==> src/rtl/load_store_unit_pkg.sv <==
// Shared definitions for the load/store unit: FSM states, funct3 codes,
// lane-mask lookup and access legality helpers.
package load_store_unit_pkg;

  typedef enum logic [1:0] {
    ST_IDLE = 2'd0,
    ST_ACC0 = 2'd1,
    ST_ACC1 = 2'd2,
    ST_RESP = 2'd3
  } lsu_state_e;

  localparam logic [2:0] F3_B  = 3'b000;
  localparam logic [2:0] F3_H  = 3'b001;
  localparam logic [2:0] F3_W  = 3'b010;
  localparam logic [2:0] F3_BU = 3'b100;
  localparam logic [2:0] F3_HU = 3'b101;

  // Byte lanes touched by an access of the given size, before offset shift.
  function automatic logic [3:0] lane_mask(input logic [1:0] size);
    case (size)
      2'b00:   lane_mask = 4'b0001;
      2'b01:   lane_mask = 4'b0011;
      default: lane_mask = 4'b1111;
    endcase
  endfunction

  // Number of bytes moved by an access of the given size.
  function automatic logic [2:0] access_bytes(input logic [1:0] size);
    case (size)
      2'b00:   access_bytes = 3'd1;
      2'b01:   access_bytes = 3'd2;
      default: access_bytes = 3'd4;
    endcase
  endfunction

  // Stores accept sb/sh/sw only; loads add the unsigned byte/half forms.
  function automatic logic funct3_legal(input logic we, input logic [2:0] f3);
    if (we) funct3_legal = (f3 == F3_B) || (f3 == F3_H) || (f3 == F3_W);
    else    funct3_legal = (f3 == F3_B) || (f3 == F3_H) || (f3 == F3_W) ||
                           (f3 == F3_BU) || (f3 == F3_HU);
  endfunction

endpackage

==> src/rtl/load_store_unit_lane_align.sv <==
// Combinational lane steering: positions store data/byte enables for the
// first and second word of an access, and merges/extends load data.
module load_store_unit_lane_align
  import load_store_unit_pkg::*;
(
  input  logic [1:0]  off,
  input  logic [2:0]  funct3,
  input  logic [31:0] wdata,
  input  logic [31:0] lo,
  input  logic [31:0] hi,
  output logic [3:0]  be0,
  output logic [3:0]  be1,
  output logic [31:0] wdata0,
  output logic [31:0] wdata1,
  output logic [31:0] rdata
);

  logic [7:0]  be_wide;
  logic [63:0] wdata_wide;
  logic [63:0] merged;

  // Shift across a two-word window; the upper half feeds the second access.
  always_comb begin
    be_wide    = {4'b0000, lane_mask(funct3[1:0])} << off;
    wdata_wide = {32'd0, wdata} << {off, 3'b000};
    merged     = {hi, lo} >> {off, 3'b000};
    be0        = be_wide[3:0];
    be1        = be_wide[7:4];
    wdata0     = wdata_wide[31:0];
    wdata1     = wdata_wide[63:32];
    rdata      = '0;
    case (funct3)
      F3_B:    rdata = {{24{merged[7]}}, merged[7:0]};
      F3_H:    rdata = {{16{merged[15]}}, merged[15:0]};
      F3_W:    rdata = merged[31:0];
      F3_BU:   rdata = {24'd0, merged[7:0]};
      F3_HU:   rdata = {16'd0, merged[15:0]};
      default: rdata = '0;
    endcase
  end

endmodule

==> src/rtl/load_store_unit.sv <==
// Load/store unit: accepts one CPU request at a time, issues one or two
// word-aligned memory accesses with byte enables and returns merged data.
module load_store_unit
  import load_store_unit_pkg::*;
#(
  parameter int MEM_WORDS = 256,
  parameter int TIMEOUT   = 16
) (
  input  logic        clk,
  input  logic        rst,
  input  logic        req_valid,
  output logic        req_ready,
  input  logic        req_we,
  input  logic [2:0]  req_funct3,
  input  logic [31:0] req_addr,
  input  logic [31:0] req_wdata,
  output logic        resp_valid,
  output logic        resp_err,
  output logic [31:0] resp_rdata,
  output logic        mem_req,
  output logic        mem_we,
  output logic [31:0] mem_addr,
  output logic [3:0]  mem_be,
  output logic [31:0] mem_wdata,
  input  logic        mem_ack,
  input  logic [31:0] mem_rdata
);

  localparam int          TW        = (TIMEOUT > 1) ? $clog2(TIMEOUT) : 1;
  localparam logic [32:0] MEM_BYTES = 33'(MEM_WORDS) << 2;

  lsu_state_e    state_reg, state_next;
  logic          we_reg, err_reg;
  logic [2:0]    funct3_reg;
  logic [31:0]   addr_reg, wdata_reg, lo_reg, hi_reg;
  logic [TW-1:0] tcnt_reg;

  logic          accept, req_bad, timed_out, split;
  logic [32:0]   last_byte;
  logic [2:0]    span;
  logic [3:0]    be0, be1;
  logic [31:0]   wdata0, wdata1, load_rdata;

  // Request checks; 33-bit sum so a carry out of bit 31 reads as out of range.
  always_comb begin
    accept    = (state_reg == ST_IDLE) && !rst && req_valid;
    last_byte = {1'b0, req_addr} + 33'(access_bytes(req_funct3[1:0])) - 33'd1;
    req_bad   = !funct3_legal(req_we, req_funct3) || (last_byte >= MEM_BYTES);
    span      = {1'b0, addr_reg[1:0]} + access_bytes(funct3_reg[1:0]);
    split     = span > 3'd4;
    timed_out = tcnt_reg == TW'(TIMEOUT - 1);
  end

  load_store_unit_lane_align u_align (
    .off    (addr_reg[1:0]),
    .funct3 (funct3_reg),
    .wdata  (wdata_reg),
    .lo     (lo_reg),
    .hi     (hi_reg),
    .be0    (be0),
    .be1    (be1),
    .wdata0 (wdata0),
    .wdata1 (wdata1),
    .rdata  (load_rdata)
  );

  // State register, request latches, captured read words and wait counter.
  always_ff @(posedge clk) begin
    if (rst) begin
      state_reg  <= ST_IDLE;
      we_reg     <= 1'b0;
      err_reg    <= 1'b0;
      funct3_reg <= '0;
      addr_reg   <= '0;
      wdata_reg  <= '0;
      lo_reg     <= '0;
      hi_reg     <= '0;
      tcnt_reg   <= '0;
    end else begin
      state_reg <= state_next;
      case (state_reg)
        ST_IDLE: begin
          if (accept) begin
            we_reg     <= req_we;
            funct3_reg <= req_funct3;
            addr_reg   <= req_addr;
            wdata_reg  <= req_wdata;
            err_reg    <= req_bad;
            lo_reg     <= '0;
            hi_reg     <= '0;
            tcnt_reg   <= '0;
          end
        end
        ST_ACC0: begin
          if (mem_ack) begin
            lo_reg   <= mem_rdata;
            tcnt_reg <= '0;
          end else if (timed_out) begin
            err_reg <= 1'b1;
          end else begin
            tcnt_reg <= tcnt_reg + TW'(1);
          end
        end
        ST_ACC1: begin
          if (mem_ack) begin
            hi_reg <= mem_rdata;
          end else if (timed_out) begin
            err_reg <= 1'b1;
          end else begin
            tcnt_reg <= tcnt_reg + TW'(1);
          end
        end
        default: ;
      endcase
    end
  end

  // Next-state and outputs; memory outputs depend only on state and latches
  // so they stay stable while mem_req is held.
  always_comb begin
    state_next = state_reg;
    req_ready  = 1'b0;
    resp_valid = 1'b0;
    resp_err   = 1'b0;
    resp_rdata = '0;
    mem_req    = 1'b0;
    mem_we     = 1'b0;
    mem_addr   = '0;
    mem_be     = '0;
    mem_wdata  = '0;
    case (state_reg)
      ST_IDLE: begin
        req_ready = !rst;
        if (accept) state_next = req_bad ? ST_RESP : ST_ACC0;
      end
      ST_ACC0: begin
        mem_req   = 1'b1;
        mem_we    = we_reg;
        mem_addr  = {addr_reg[31:2], 2'b00};
        mem_be    = be0;
        mem_wdata = wdata0;
        if (mem_ack)        state_next = split ? ST_ACC1 : ST_RESP;
        else if (timed_out) state_next = ST_RESP;
      end
      ST_ACC1: begin
        mem_req   = 1'b1;
        mem_we    = we_reg;
        mem_addr  = {addr_reg[31:2] + 30'd1, 2'b00};
        mem_be    = be1;
        mem_wdata = wdata1;
        if (mem_ack || timed_out) state_next = ST_RESP;
      end
      ST_RESP: begin
        resp_valid = 1'b1;
        resp_err   = err_reg;
        resp_rdata = (err_reg || we_reg) ? 32'd0 : load_rdata;
        state_next = ST_IDLE;
      end
      default: state_next = ST_IDLE;
    endcase
  end

endmodule

==> config.mk <==
export PLATFORM = asap7
export DESIGN_NAME = load_store_unit
export DESIGN_NICKNAME = d
export VERILOG_FILES = /design/src/rtl/load_store_unit_pkg.sv /design/src/rtl/load_store_unit_lane_align.sv /design/src/rtl/load_store_unit.sv
export SDC_FILE = /design/constraint.sdc
export NUM_CORES = 1
export LEC_CHECK = 0
export BUFFER_PORTS_ARGS = -buffer_cell BUFx2_ASAP7_75t_R
export CORE_MARGIN = 0.5
export CORE_UTILIZATION = 58
export CORNER = WC
export DETAILED_ROUTE_END_ITERATION = 6
export GPL_ROUTABILITY_DRIVEN = 0
export PLACE_DENSITY = 0.83
export SLEW_MARGIN = 5
export SYNTH_ARGS = -nofsm -noshare
export SYNTH_HDL_FRONTEND = slang
export SYNTH_SLANG_ARGS = --single-unit
==> constraint.sdc <==
# times in ps, capacitances in fF
create_clock -name clk -period 860 [get_ports clk]
set_input_delay 43 -clock clk [delete_from_list [all_inputs] [get_ports clk]]
set_output_delay 43 -clock clk [all_outputs]
set_load 2 [all_outputs]
==> metrics.md, run 1 <==
| Metric | Value |
|---|---|
| Status | complete, no violations |
| Max-slew headroom | 0.0600% |
| CTS sink count | 131 |
| Finished Layout Cells | 1805 |
| Layout area overhead | 18.8% |
| Core area | 266 µm² |
| Cell count after synthesis | 1400 |
| Ys async rst share | 0% |
| Critical Path End Type | output port |
| Largest net degree at the start of global routing | 107 |
| Vias in the first global route | 12400 |
| Fin. Hold Viols | 0 |
| WHS | 2.65 ps |
| Port Buffer Count | 206 |
| R2r setup slk | 248 ps |
| Dpl cells | 1597 |
| Setup Skew | 7.46 ps |
| TritonCTS Buffers | 17 |
| # Max-Cap Violations | 0 |
| Boundary Pins | 209 |
| Wire length per cell | 2.19 µm |
| HPWL Detailed | 2780 µm |
| Worst-skew pair later-pin latency | 124 ps |
| H-tree levels | 4 |
| Gr ovfl total | 0 |
| Ys Warns | 1 |
| Register area share after synthesis | 24.2% |
| Die span in x | 17.5 µm |
| Max FO, Critical Path | 2 |
| Row cnt | 60 |
| Clk buf depth | 2 |
| Share of layout cells above drive strength 1 | 47.4% |
| CTS tree | built |
| Static Leak | 2.57 µW |
| First-pass GRT wire length | 6070 µm |
| PwrDens | 2660 nW/µm² |
| Post-layout min period | 846 ps |
| Least-Margin Pin Slew | 320 ps |
| Ys flop type | DFFHQNx1 |
| Drt drc | 0 |
| Mean Syn Cell Area | 0.113 µm² |
| Drt pass-1 iters | 4 |
| Fin nets | 1776 |
| Final ANT Viol Nets | 0 |
| Number of diodes | 0 |
| Vias per cell | 7.90 |
| DRT iter0 DRCs | 503 |
| CTS clk-pin slew, worst paths | 25 ps |
| Final count of negative-setup-slack endpoints | 0 |
| Initial Util | 59.3% |
| Routed wire length | 3950 µm |
| Synth unique cells | 34 |
| Fmax | 1180 MHz |
| Cell area after synthesis | 158 µm² |
| Critical Path AT | 803 ps |
| Data required, critical path | 817 ps |
| Die Area | 306 µm² |
| Yosys reg bits | 131 |
| Crit share post-route | 98.4% |
| Worst Setup Path Type | flop to output port |
| Worst Hold Class | input pin to flop |
| Via count | 14300 |
| CTS Root Cell | BUFx4 |
| Final Max Slew Viols | 0 |
| Die height | 17.5 µm |
| Gr usage total | 15.2% |
| Worst vdd ir | 0.00207 V |
| Startpoint Class | flop |
==> timing repair <==
item	4_1_cts	5_1_grt
gates cloned	0	0
hold buffers	147	18
hold endpoints to repair	125	21
resized for setup	0	2
endpoints found under the setup margin	3	1
pin swaps	4	6
setup buffers	9	2
==> Yosys cell counts, types with 17 or more instances <==
cell type | count | area, µm²
BUFx2 | 145 | 10.6
OA21x2 | 142 | 14.5
DFFHQNx1 | 131 | 38.2
AND3x1 | 118 | 10.3
NAND2x1 | 116 | 10.1
INVx1 | 109 | 4.77
AO21x1 | 92 | 8.05
OA211x2 | 79 | 9.21
OAI21x1 | 74 | 8.63
AND2x2 | 72 | 6.30
NOR2x1 | 63 | 5.51
OR3x1 | 57 | 4.99
AO32x1 | 31 | 3.62
OR4x1 | 25 | 2.55
XNOR2x2 | 25 | 4.01
XOR2x2 | 20 | 3.21
AND4x1 | 17 | 1.74
==> cells by family (layout without fill, tap and decap cells) <==
kind of cell | after synthesis | in the layout | synth area share [%]
XOR/XNOR | 45 | 45 | 4.58
buffers and inverters | 254 | 538 | 9.72
AO/OA/AOI/OAI | 464 | 464 | 32.2
other | 1 | 2 | 0.0277
flip-flops | 131 | 131 | 24.2
AND/OR/NAND/NOR | 505 | 505 | 29.2
==> per-stage QoR <==
stage / utilization [%] / area [µm²] / setup slack (ps) / TNS, ps / power, µW
final: 70.4 / 187 / 13.8 / 0 / 498
after global routing: 70.4 / 187 / -2.02 / -3.89 / 510
after CTS: 69.9 / 186 / 1.68 / 0 / 494
after detailed placement: 62.8 / 167 / 54.5 / 0 / 326
after floorplan: - / 158 / 88.2 / 0 / 304
after global placement: 62.8 / 167 / 64.2 / 0 / 325
==> per-layer routing <==
metal  global-route usage, %  routed length (µm)  up-vias
M7                         0                   0        -
M6                         0                   1        0
M5                      2.78                  91        2
M4                      2.77                 564      144
M3                      29.6                1880     1245
M2                      38.6                1420     7388
M1                         -                   -     5473
==> worst paths after layout <==
path / from / to / cells after the start
worst min register to register: tcnt_reg[3] / tcnt_reg[3] / 2
worst max register to register: state_reg[0] / wdata_reg[17] / 5
worst max-delay path: addr_reg[5] / mem_addr[29] / 12
worst min-delay path: req_wdata[6] / wdata_reg[6] / 4
==> placed cells by master, fill, tap and decap left out, types with 3 or more instances in the layout <==
master / Yosys / final
AO32x1: 31 / 31
OR2x2: 11 / 11
OR4x1: 25 / 25
INVx1: 109 / 106
OR5x1: 10 / 10
BUFx3: 0 / 4
OA21x2: 142 / 142
AOI21x1: 12 / 12
CKINVDCx5p33: 0 / 5
AND2x2: 72 / 72
AND3x1: 118 / 118
XNOR2x2: 25 / 25
OA211x2: 79 / 79
BUFx2: 145 / 391
NAND3x1: 6 / 6
DFFHQNx1: 131 / 129
OA22x2: 3 / 3
NOR2x1: 63 / 63
NOR3x1: 6 / 6
AO21x1: 92 / 90
BUFx10: 0 / 16
AND5x1: 4 / 4
OAI21x1: 74 / 74
AOI211x1: 6 / 6
AO22x1: 3 / 3
OA222x2: 8 / 8
OAI22x1: 3 / 3
AND4x1: 17 / 17
AOI22x1: 4 / 4
NAND2x1: 116 / 116
OR3x1: 57 / 57
XOR2x2: 20 / 20
AO221x1: 4 / 4
==> cell type report <==
cell class	instances	area, µm²
clock buffer	19	4.24
inverter	109	4.83
clock inverter	13	3.11
timing repair buffer	397	29.1
tap	120	3.50
multi-input combinational	1014	104
fill	1319	78.6
tie	2	0.0875
sequential	131	38.3
==> power by group <==
part / leakage, µW / internal (µW) / switching, µW
combinational: 2.10 / 75.8 / 82.4
clock: 0.116 / 91.4 / 71.3
sequential: 0.348 / 160 / 14.5
total: 2.57 / 327 / 168
==> critical path, cell delays in order (launching register included) <==
cell and delay, ps:
DFFHQNx1 82, OR5x1 81, OR3x1 52, OR4x1 66, OR2x2 42, OR4x1 63
OR3x1 50, OR3x1 52, BUFx3 34, OR3x1 47, XOR2x2 50, AND2x2 28
BUFx3 29
Note: power is estimated with default switching activity, not from simulation.
==> inputs of run 2 (changes only) <==
--- a/config.mk
+++ b/config.mk
@@ -5,7 +5,9 @@
 export SDC_FILE = /design/constraint.sdc
 export NUM_CORES = 1
 export LEC_CHECK = 0
+export ABC_AREA = 1
 export BUFFER_PORTS_ARGS = -buffer_cell BUFx2_ASAP7_75t_R
+export CORE_ASPECT_RATIO = 0.9
 export CORE_MARGIN = 0.5
 export CORE_UTILIZATION = 58
 export CORNER = WC
==> run 2 against run 1 <==
Effect of this change:
- clock power rose by 5%
- final cell count rose by 5.8%
- clock skew rose by 0.13 ps
- flip-flop and latch count did not move
- routed wire length rose by 4.6%
- global-route usage rose by 0.30 points
- hold slack got worse by 0.084 ps
- total power rose by 48%
- largest power group is now combinational cells
- sequential power rose by 28%
- die area rose by 3.5%
- fmax rose by 7.3%
==> metrics.md, run 2 <==
| Metric | Value |
|---|---|
| Initial Util | 59.1% (-0.18 points) |
| Die height | 16.9 µm (-3.2%) |
| Top post-synthesis cells by count | 267 x AO21x1, 196 x INVx1, 162 x AND3x1 |
| Drt drc | 0 (unchanged) |
| Detailed-routing wirelength on M2 | 1430 µm (+1.3%) |
| Register area share after synthesis | 23.4% (-0.86 points) |
| PwrDens | 3890 nW/µm² (+46%) |
| CTS tree | built |
| Data required, critical path | 817 ps (about the same) |
| Setup Skew | 7.59 ps (+0.128 ps) |
| # fillers | 1451 (+10%) |
| Die span in x | 18.7 µm (+6.9%) |
| Critical Path AT | 746 ps (-58 ps) |
| Cell count after synthesis | 1530 (+9.3%) |
| Cell area after synthesis | 164 µm² (+3.7%) |
| H-tree levels | 4 (unchanged) |
| Synth unique cells | 41 (+21%) |
| Die Area | 317 µm² (+3.5%) |
| Core area | 277 µm² (+4.0%) |
| TritonCTS Buffers | 17 (unchanged) |
| Number of diodes | 0 (unchanged) |
| Worst Setup Path Type | flop to output port |
| Worst-skew pair later-pin latency | 124 ps (about the same) |
| Boundary Pins | 209 (unchanged) |
| Synth top area cells | DFFHQNx1 23%, AO21x1 14%, AND3x1 8.7%, NOR2x1 6.8%, BUFx2 6.6% |
| Largest net degree at the start of global routing | 75 (-30%) |
| Yosys reg bits | 131 (unchanged) |
| Clk buf depth | 2 (unchanged) |
| Vias per cell | 7.60 (-3.7%) |
| Max FO, Critical Path | 42 (+40) |
| Mean Syn Cell Area | 0.107 µm² (-5.1%) |
| Unrepaired setup endpoints after global routing | false |
| Final core utilization | 68.6% (-1.8 points) |
| Cell Area, Placed | 170 µm² (+1.9%) |
| Fin area | 190 µm² (+1.3%) |
| Ys async rst share | 0% (unchanged) |
| Least-Margin Pin Slew | 259 ps (-60.8 ps) |
| CTS sink count | 131 (unchanged) |
| Synth area leader | DFFHQNx1 |
| Via count | 14500 (+1.9%) |
| Fin nets | 1885 (+6.1%) |
| Critical Path End Type | output port |
| Fmax | 1270 MHz (+7.3%) |
| Static Leak | 2.40 µW (-6.5%) |
| Final count of negative-setup-slack endpoints | 0 (unchanged) |
| Setup ws final | 71.4 ps (+57.6 ps) |
| Gr usage total | 15.4% (+0.30 points) |
| Share of layout cells above drive strength 1 | 37.9% (-9.5 points) |
| Max-slew headroom | 19.1% (+19 points) |
| Startpoint Class | flop |
| Row cnt | 58 (-3.3%) |
| Setup TNS Final | 0 ps (unchanged) |
| Status | complete, no violations |
| Vias in the first global route | 12600 (+1.9%) |
| Drt pass-1 iters | 4 (unchanged) |
| CTS Root Cell | BUFx4 |
| Final ANT Viol Nets | 0 (unchanged) |
| Port Buffer Count | 206 (unchanged) |
| Wire length per cell | 2.16 µm (-1.1%) |
| Top Metal Used | M5 |
| CTS clk-pin slew, worst paths | 25 ps (about the same) |
| Gr ovfl total | 0 (unchanged) |
| DRT iter0 DRCs | 349 (-31%) |
| # Max-Cap Violations | 0 (unchanged) |
| Worst vdd ir | 0.00191 V (-7.6%) |
| DR WL M4 | 671 µm (+19%) |
| Setup Fix Bufs, Post-CTS | 0 (-9) |
| Layout area overhead | 16.0% |
| Top-area cell type share of the netlist area | 23.4% (-0.86 points) |
| Most common cell in the netlist | AO21x1 |
| Final Max Slew Viols | 0 (unchanged) |
| Crit share post-route | 91.7% (-6.7 points) |
| WL M3 | 1920 µm (+2.3%) |
| Routed wire length | 4130 µm (+4.6%) |
| Commonest non-fill, non-tap cells in the layout | 393 x BUFx2, 267 x AO21x1, 190 x INVx1, 162 x AND3x1, 129 x DFFHQNx1 |
| Post-layout min period | 789 ps (-57.6 ps) |
| Total Power | 737 µW (+48%) |
| Place WS | 162 ps (+108 ps) |
| Commonest non-fill, non-tap cell in the layout | BUFx2 |
| Worst Hold Class | input pin to flop |
| Ys Warns | 1 (unchanged) |
| HPWL Detailed | 2950 µm (+6.0%) |
| Ys flop type | DFFHQNx1 |
| First-pass GRT wire length | 6330 µm (+4.2%) |
| Fin. Hold Viols | 0 (unchanged) |
==> run 2: cell count changes in the layout (fill, tap and decap cells not counted), sizes merged, moves of 32 or more <==
cell,previous run,this run
AO21,92,267
OAI21,74,42
OA21,142,62
NAND2,116,46
OR3,57,7
AOI21,12,74
INV,114,207
NOR2,63,130
OA211,79,37
AND3,118,162
==> run 2: final timing paths <==
path | startpoint | endpoint | slack (ps) | cells past startpoint
setup / recovery | addr_reg[1] | resp_rdata[28] | 71 | 7
hold / removal | mem_rdata[13] | hi_reg[13] | 3 | 3
setup reg to reg | state_reg[1] | state_reg[1] | 204 | 8
hold reg to reg | addr_reg[31] | addr_reg[31] | 99 | 1
==> run 2: layout make-up <==
class	count	area (µm²)	share of cell area, %
inverter	200	8.95	4.72
clock inverter	9	1.33	0.699
multi-input combinational	1032	104	54.6
sequential	131	38.2	20.2
tie	2	0.0875	0.0461
clock buffer	23	5.16	2.72
tap	116	3.38	1.78
timing repair buffer	397	29.0	15.3
==> run 2: cell families (layout without fill, tap and decap cells) <==
family                    Yosys count  in the layout  share of synthesized area (%)
and+or+nand+nor                   459            459                           25.9
DFF                               131            131                           23.4
AOI/OAI and AO/OA                 522            522                           32.4
other                               1              2                         0.0267
xor gates and xnor gates           51             51                           5.02
buffers and inverters             366            629                           13.3
==> run 2: power by group <==
part           switching [µW]  internal [µW]  total (µW)
clock                    65.7            105         171
combinational             186            154         342
sequential               27.1            197         224
total                     279            456         737
==> run 2: through the flow <==
stage               std cells  hold slack, ps
finish                   1910            2.57
floorplan                1531            55.7
global route             1910           0.402
CTS                      1896           0.302
global placement         1700            81.6
detailed placement       1700            81.7
==> run 2: critical path, cell delays in order, from the launching register on <==
cell	delay, ps
DFFHQNx2	149
INVx2	80
BUFx2	147
AO21x1	68
INVx1	16
OA21x2	77
AOI21x1	32
BUFx2	43
==> run 2: metal layers <==
| layer | GRT usage, % | vias up |
|---|---|---|
| M7 | 0 | - |
| M6 | 0 | 0 |
| M5 | 2.94 | 0 |
| M4 | 3.96 | 144 |
| M3 | 29.6 | 1235 |
| M2 | 39.1 | 7574 |
| M1 | - | 5571 |
==> run 2: what timing repair did <==
action	4_1_cts	5_1_grt
hold buffers	164	14
endpoints found under the setup margin	0	3
resized for setup	0	1
endpoints found under the hold margin	111	14
==> inputs of run 3 (changes only) <==
--- a/config.mk
+++ b/config.mk
@@ -7,13 +7,15 @@
 export LEC_CHECK = 0
 export ABC_AREA = 1
 export BUFFER_PORTS_ARGS = -buffer_cell BUFx2_ASAP7_75t_R
+export CELL_PAD_IN_SITES_DETAIL_PLACEMENT = 1
+export CELL_PAD_IN_SITES_GLOBAL_PLACEMENT = 2
 export CORE_ASPECT_RATIO = 0.9
 export CORE_MARGIN = 0.5
-export CORE_UTILIZATION = 58
+export CORE_UTILIZATION = 36
 export CORNER = WC
 export DETAILED_ROUTE_END_ITERATION = 6
 export GPL_ROUTABILITY_DRIVEN = 0
-export PLACE_DENSITY = 0.83
+export PLACE_DENSITY_LB_ADDON = 0.1
 export SLEW_MARGIN = 5
 export SYNTH_ARGS = -nofsm -noshare
 export SYNTH_HDL_FRONTEND = slang
==> run 3 against run 2 <==
Effect of this change:
- sequential share of layout area up 0.16 points
- clock power up 21%
- first-iteration DRC count down 31%
- largest cell class unchanged
- count of clock-buffer cells in the layout up 5
- final area down 0.78%
==> metrics.md, run 3 (synthesis results as in run 2) <==
| Metric | Value |
|---|---|
| Drt drc | 0 (unchanged) |
| Commonest non-fill, non-tap cells in the layout | 343 x BUFx2, 267 x AO21x1, 191 x INVx1, 162 x AND3x1, 129 x DFFHQNx1 |
| Hold Path Sink | addr_reg[0] |
| Share of layout cells above drive strength 1 | 36.1% (-1.8 points) |
| Data required, critical path | 817 ps (about the same) |
| Worst Setup Path Type | flop to output port |
| Post-layout min period | 724 ps (-64.9 ps) |
| Row cnt | 74 (+28%) |
| Pint | 491 µW (+7.6%) |
| # Max-Cap Violations | 0 (unchanged) |
| Min-delay src | req_addr[0] |
| Hold path cells | 3 (unchanged) |
| Worst R2R Start | state_reg[0] |
| Max-slew headroom | 15.8% (-3.2 points) |
| Least-Margin Pin Slew | 269 ps (+10.3 ps) |
| Worst Hold Class | input pin to flop |
| Setup ws final | 136 ps (+64.9 ps) |
| Drt pass-1 iters | 4 (unchanged) |
| Clk buf depth | 2 (unchanged) |
| Commonest non-fill, non-tap cell in the layout | BUFx2 |
| Fmax | 1380 MHz (+9.0%) |
| Number of diodes | 0 (unchanged) |
| Worst vdd ir | 0.00189 V (-1.1%) |
| Psw | 280 µW (+0.17%) |
| # fillers | 3124 (+120%) |
| Setup Skew | 8.02 ps (+0.434 ps) |
| Worst-skew pair later-pin latency | 113 ps (-11 ps) |
| Routed wire length | 4700 µm (+14%) |
| Crit share post-route | 84.1% (-7.6 points) |
| Final count of negative-setup-slack endpoints | 0 (unchanged) |
| Via count | 13800 (-5.2%) |
| Fin nets | 1836 (-2.6%) |
| Status | complete, no violations |
| Unrepaired setup endpoints after global routing | false |
| Max FO, Critical Path | 20 (-52%) |
| CTS clk-pin slew, worst paths | 19 ps (-6 ps) |
| Final Max Slew Viols | 0 (unchanged) |
| Core area | 448 µm² (+62%) |
| CTS sink count | 131 (unchanged) |
| Clock power frac | 26.8% (+3.6 points) |
| CTS tree | built |
| R2R depth | 8 (unchanged) |
| Place WS | 226 ps (+63.4 ps) |
| TritonCTS Buffers | 17 (unchanged) |
| Final core utilization | 42.0% (-27 points) |
| Dpl cells | 1736 (+2.1%) |
| Gr usage total | 11.4% (-4.1 points) |
| Critical Path Start | state_reg[1] |
| PwrDens | 4100 nW/µm² (+5.6%) |
| Net Sw Frac | 36.2% (-1.7 points) |
| Vias in the first global route | 13200 (+4.8%) |
| Layout area overhead | 15.1% |
| HPWL Detailed | 3450 µm (+17%) |
| Fin. Hold Viols | 0 (unchanged) |
| Die span in x | 23.5 µm (+25%) |
| Critical Path AT | 681 ps (-65 ps) |
| Combinational power share | 44.5% (-1.9 points) |
| Critical Path End Type | output port |
| Final ANT Viol Nets | 0 (unchanged) |
| First-pass GRT wire length | 7150 µm (+13%) |
| Static Leak | 2.39 µW (-0.28%) |
| Setup TNS Final | 0 ps (unchanged) |
| H-tree levels | 4 (unchanged) |
| DRT iter0 DRCs | 241 (-31%) |
| WHS | 4.73 ps (+2.17 ps) |
| Wire length per cell | 2.48 µm (+15%) |
| Sequential power share | 28.7% (-1.7 points) |
| Initial Util | 36.5% (-23 points) |
| Vias per cell | 7.27 (-4.4%) |
| Boundary Pins | 209 (unchanged) |
| Reg2Reg Capture Point | lo_reg[15] |
| Largest net degree at the start of global routing | 86 (+15%) |
| Startpoint Class | flop |
| Die Area | 498 µm² (+57%) |
| Gr ovfl total | 0 (unchanged) |
| CTS Root Cell | BUFx8 |
| Post-CTS sizing | 0 (unchanged) |
| Port Buffer Count | 206 (unchanged) |
| Die height | 21.2 µm (+25%) |
| Finished Layout Cells | 1893 (-0.89%) |
| R2r setup slk | 217 ps (+13 ps) |
==> run 3: cell types whose count changed in the layout (fill, tap and decap cells not counted), moves of 3 or more <==
cell | previous run | this run
BUFx16f | 0 | 16
BUFx10 | 18 | 5
BUFx2 | 393 | 343
BUFx4f | 0 | 3
==> run 3: routing by layer <==
metal	global-route usage (%)	vias up	wire length, µm
M7	0	-	0
M4	2.02	152	221
M6	0	0	0
M1	-	5471	-
M5	2.34	0	119
M3	23.7	540	2320
M2	27.0	7602	2030
==> run 3: layout make-up <==
class                      count  area (µm²)  area share [%]
sequential                   131        38.2            20.3
inverter                     200        8.95            4.76
clock buffer                  28        7.26            3.86
timing repair buffer         348        25.5            13.6
multi-input combinational   1032         104            55.0
clock inverter                 4       0.321           0.170
tie                            2      0.0875          0.0465
tap                          148        4.32            2.29
==> run 3: critical path, stage by stage, from the launching register on <==
cell and delay [ps]:
DFFHQNx1 119, INVx1 58, NOR2x1 59, NOR2x1 40, INVx1 112, BUFx2 75, OA21x2 35, OA21x2 31
BUFx2 31
==> run 3: power by group through the flow <==
stage / sequential, µW / clock [µW] / combinational (µW)
finish: 222 / 207 / 344
global route: 224 / 215 / 363
CTS: 222 / 210 / 346
detailed placement: 226 / 0 / 337
global placement: 226 / 0 / 335
floorplan: 218 / 0 / 302
==> run 3: worst max-delay path by stage <==
stage,to,slack (ps),cells past startpoint
floorplan,resp_rdata[21],332,11
global placement,lo_reg[8],238,8
detailed placement,lo_reg[8],226,8
CTS,mem_addr[22],127,8
global route,mem_addr[22],103,8
finish,mem_addr[22],136,8
==> run 3: metrics by stage <==
step	cell area [µm²]	power, µW
global route	188	802
detailed placement	172	563
CTS	188	777
finish	188	773
floorplan	164	521
global placement	172	561
==> run 3: repair_timing <==
| item | CTS | global route |
|---|---|---|
| hold buffers | 125 | 0 |
| endpoints found under the hold margin | 91 | 0 |
| setup buffers | 0 | 0 |
